### src/rtl/smi_pkg.sv
// Shared definitions for the walking-one pin test generator and checker.
package smi_pkg;

    localparam int SMI_NBITS = 22;

    typedef enum logic {
        ST_HUNT   = 1'b0,
        ST_LOCKED = 1'b1
    } smi_state_e;

    // Next value of the walking-one sequence, truncated to nbits (nbits <= 64).
    function automatic logic [63:0] walk_nxt(input logic [63:0] x, input int nbits);
        logic [63:0] mask;
        logic [63:0] xm;
        mask = (nbits >= 64) ? '1 : ((64'd1 << nbits) - 64'd1);
        xm   = x & mask;
        return ((xm << 1) | {63'd0, (xm == 64'd0)}) & mask;
    endfunction

endpackage

### src/rtl/walk_predict.sv
// Free-running walking-one predictor: loads on seed, steps on advance.
module walk_predict
    import smi_pkg::*;
#(
    parameter int NBITS = SMI_NBITS
) (
    input  logic             clk,
    input  logic             rst_n,
    input  logic             seed_i,
    input  logic [NBITS-1:0] seed_val_i,
    input  logic             adv_i,
    output logic [NBITS-1:0] expected_o
);

    logic [NBITS-1:0] expected_q;
    logic [NBITS-1:0] expected_d;

    always_comb begin
        expected_d = expected_q;
        if (seed_i) begin
            expected_d = seed_val_i;
        end else if (adv_i) begin
            expected_d = NBITS'(walk_nxt(64'(expected_q), NBITS));
        end
    end

    always_ff @(posedge clk) begin
        if (!rst_n) begin
            expected_q <= '0;
        end else begin
            expected_q <= expected_d;
        end
    end

    assign expected_o = expected_q;

endmodule

### config.mk
export PLATFORM = asap7
export DESIGN_NAME = walk_predict
export DESIGN_NICKNAME = d
export VERILOG_FILES = /design/src/rtl/smi_pkg.sv /design/src/rtl/walk_predict.sv
export SDC_FILE = /design/constraint.sdc
export NUM_CORES = 1
export LEC_CHECK = 0
export ABC_CLOCK_PERIOD_IN_PS = 180
export BUFFER_PORTS_ARGS = -buffer_cell BUFx2_ASAP7_75t_R
export CORE_ASPECT_RATIO = 0.9
export CORE_MARGIN = 1
export CORE_UTILIZATION = 40
export CORNER = TC
export CTS_CLUSTER_DIAMETER = 10
export DETAILED_ROUTE_END_ITERATION = 10
export PLACE_DENSITY = 0.71
export RECOVER_POWER = 25
export SLEW_MARGIN = 15
export SYNTH_ARGS = -nofsm -noshare
export SYNTH_HDL_FRONTEND = slang
export SYNTH_SLANG_ARGS = --single-unit
### constraint.sdc
# times in ps, capacitances in fF
create_clock -name clk -period 180 [get_ports clk]
set_input_delay 36 -clock clk [delete_from_list [all_inputs] [get_ports clk]]
set_output_delay 36 -clock clk [all_outputs]
set_load 2 [all_outputs]
==> results.py <==
metrics = {
    "grt": {
        "grt_pass1_vias": 1636,
        "track_usage_pct": 7.191,
        "grt-ovfl-total": 0,
        "grt_pass1_wl_um": 705,
        "grt_max_degree": 15,
    },
    "logic_synthesis": {
        "syn-cell-area_um2": 18.31,
        "ys_seq_area_share_pct": 35.03,
        "synth_cell_type_count": 16,
        "synth.avg_cell_area_um2": 0.1213,
        "yosys.area.top_type": "DFFHQNx1",
        "synth_top_area_share_pct": 35.03,
        "syn_inst": 151,
        "yosys_register_bits": 22,
        "yosysWarnings": 1,
        "syn_nets": 177,
        "synth_area_leaders": "DFFHQNx1 35%, OA211x2 13%, OA21x2 12%",
    },
    "clock_tree": {
        "cts_made_buffers": 3,
        "cts_tree": "done",
        "clkTransAtPathRegs_ps": 38,
        "cts_sinks": 22,
        "clockBufferDepth": 2,
        "cts_max_level": 1,
        "insertion_delay_ps": 48,
        "root_buffer": "BUFx2",
    },
    "route": {
        "viasPerCell": 5.732,
        "firstDrtPassIters": 5,
        "drc": 0,
        "wl_um": 442,
        "wire_per_inst_um": 1.519,
        "postRouteAntennaNets": 0,
        "num_vias": 1668,
        "drt_iter0_drc": 18,
    },
    "timing": {
        "worst_slew_pin_slew_ps": 45.71,
        "finalHoldViolations": 0,
        "layout_min_cycle_time_ps": 196.5,
        "final.setup_skew_ps": 3.980,
        "slew_headroom_pct": 85.71,
        "rsz0062_at_grt": "true",
        "post-route-period-util_pct": 109.2,
        "slew_violations": 0,
        "fmax_mhz": 5088,
        "setup_viol": 25,
        "fin_ws_ps": -16.53,
    },
    "die": {
        "rows": 23,
        "start_util_pct": 41.68,
        "coreArea_um2": 43.93,
        "die_y_um": 8.419,
        "dieArea_um2": 76.88,
        "fp.dieW_um": 9.132,
        "io_pins": 48,
    },
    "outcome": {
        "status": "finished with violations",
        "violations": "negative setup slack",
    },
    "placed_design": {
        "io_buffers": 47,
        "hpwl_um": 315.6,
        "dp_cells": 257,
        "place_congestion": 0.5085,
    },
    "pwr": {
        "powerDensity_nw_per_um2": 12900,
        "peakVddDrop_mv": 4.712,
        "finalPower_w": 0.0003636,
        "power.leakage_nw": 29.56,
    },
    "final_layout": {
        "layout-drive-gt1-share_pct": 73.47,
        "final_common_cell": "BUFx3",
        "nNetsFinal": 272,
        "layout_common_cells": "58 x BUFx3, 29 x BUFx2, 22 x DFFHQNx1",
        "syn2layout_area_growth_pct": 53.91,
        "fin_util_pct": 64.16,
        "largest_reg_flops": 22,
        "n_antenna_cell": 0,
        "final_cells": 291,
    },
    "worst_hold_path": {
        "hold_path_class": "input port to register",
        "hold_path.startpoint": "rst_n",
    },
    "worst_setup_path": {
        "end_kind": "output port",
        "crit_fanout": 2,
        "startpoint": "expected_o[6]",
        "criticalPathCategory": "register to output port",
        "cp.arrival_ps": 161,
        "rr_startpoint": "expected_o[13]",
        "worstSetupStartpointType": "register",
        "crit_required_ps": 144,
    },
    "job": {
        "maxCapViolations": 0,
    },
}
==> stage by stage <==
| step | setup slack, ps | instance area, um^2 | setup TNS, ps | hold WS [ps] |
|---|---|---|---|---|
| after detailed placement | 6.207 | 24.04 | 0 | 77.04 |
| final | -16.53 | 28.18 | -184.9 | 19.05 |
| after global placement | 8.824 | 24.04 | 0 | 76.56 |
| after floorplan | 8.768 | 18.31 | 0 | 39.09 |
| after CTS | -17.79 | 27.12 | -195.5 | 16.59 |
| after global routing | -23.89 | 28.18 | -361.0 | 15.81 |
==> critical path, cell delays in order (launching register included) <==
cell and delay [ps]:
DFFHQNx1 62, BUFx3 26, INVx3 9, BUFx6f 16
==> synthesized netlist by cell type <==
| cell | instances |
|---|---|
| NAND2x1 | 21 |
| BUFx2 | 4 |
| NOR3x1 | 1 |
| DFFHQNx1 | 22 |
| OA21x2 | 21 |
| INVx2 | 1 |
| AND2x2 | 21 |
| BUFx3 | 4 |
| INVx1 | 22 |
| AO21x1 | 1 |
| AND5x1 | 1 |
| BUFx12f | 3 |
| OA211x2 | 21 |
| OR2x2 | 1 |
| AND4x1 | 6 |
| AO32x1 | 1 |
==> final timing paths <==
kind | slack, ps | cells after the start | end
setup reg to reg | -8 | 4 | expected_o[0]
hold / removal | 19 | 2 | expected_o[1]
setup / recovery | -17 | 3 | expected_o[6]
hold reg to reg | 92 | 3 | expected_o[0]
==> where the power goes <==
group	leakage [nW]	switching [W]	internal (W)	total, W
logic	24.2	0.0000514	0.0000822	0.000134
registers	4.98	0.00000557	0.000154	0.000159
clock network	0.341	0.0000434	0.0000274	0.0000707
==> layout make-up <==
class | instances | area [um^2]
flip-flops and latches | 22 | 6.415
well taps | 46 | 1.341
inverters | 23 | 1.196
multi-input cells | 95 | 9.448
repair buffers | 101 | 9.448
clock buffers | 4 | 0.3353
fillers | 244 | 15.75
==> what timing repair did <==
item / in CTS / in global routing
endpoints found under the setup margin: 22 / 23
hold buffers: 0 / 0
pin swaps: 0 / 5
setup buffers: 29 / 6
gates resized for setup: 35 / 12
==> routing by layer <==
| layer | global-route usage (%) | routed length [um] | share of wire [%] |
|---|---|---|---|
| M7 | 0 | 0 | 0 |
| M4 | 1.089 | 27 | 6.1 |
| M2 | 15.34 | 167 | 38 |
| M5 | 4.624 | 35 | 7.9 |
| M6 | 0 | 0 | 0 |
| M3 | 14.23 | 212 | 48 |
==> logic make-up (layout without fill, tap and decap cells) <==
logic type	after synthesis	in the layout	synth area share, %
AOI/OAI and AO/OA	44	44	26.19
buffers and inverters	34	128	13.38
DFF	22	22	35.03
and+or+nand+nor	51	51	25.40
No activity file was read; power rests on OpenSTA's default activity.
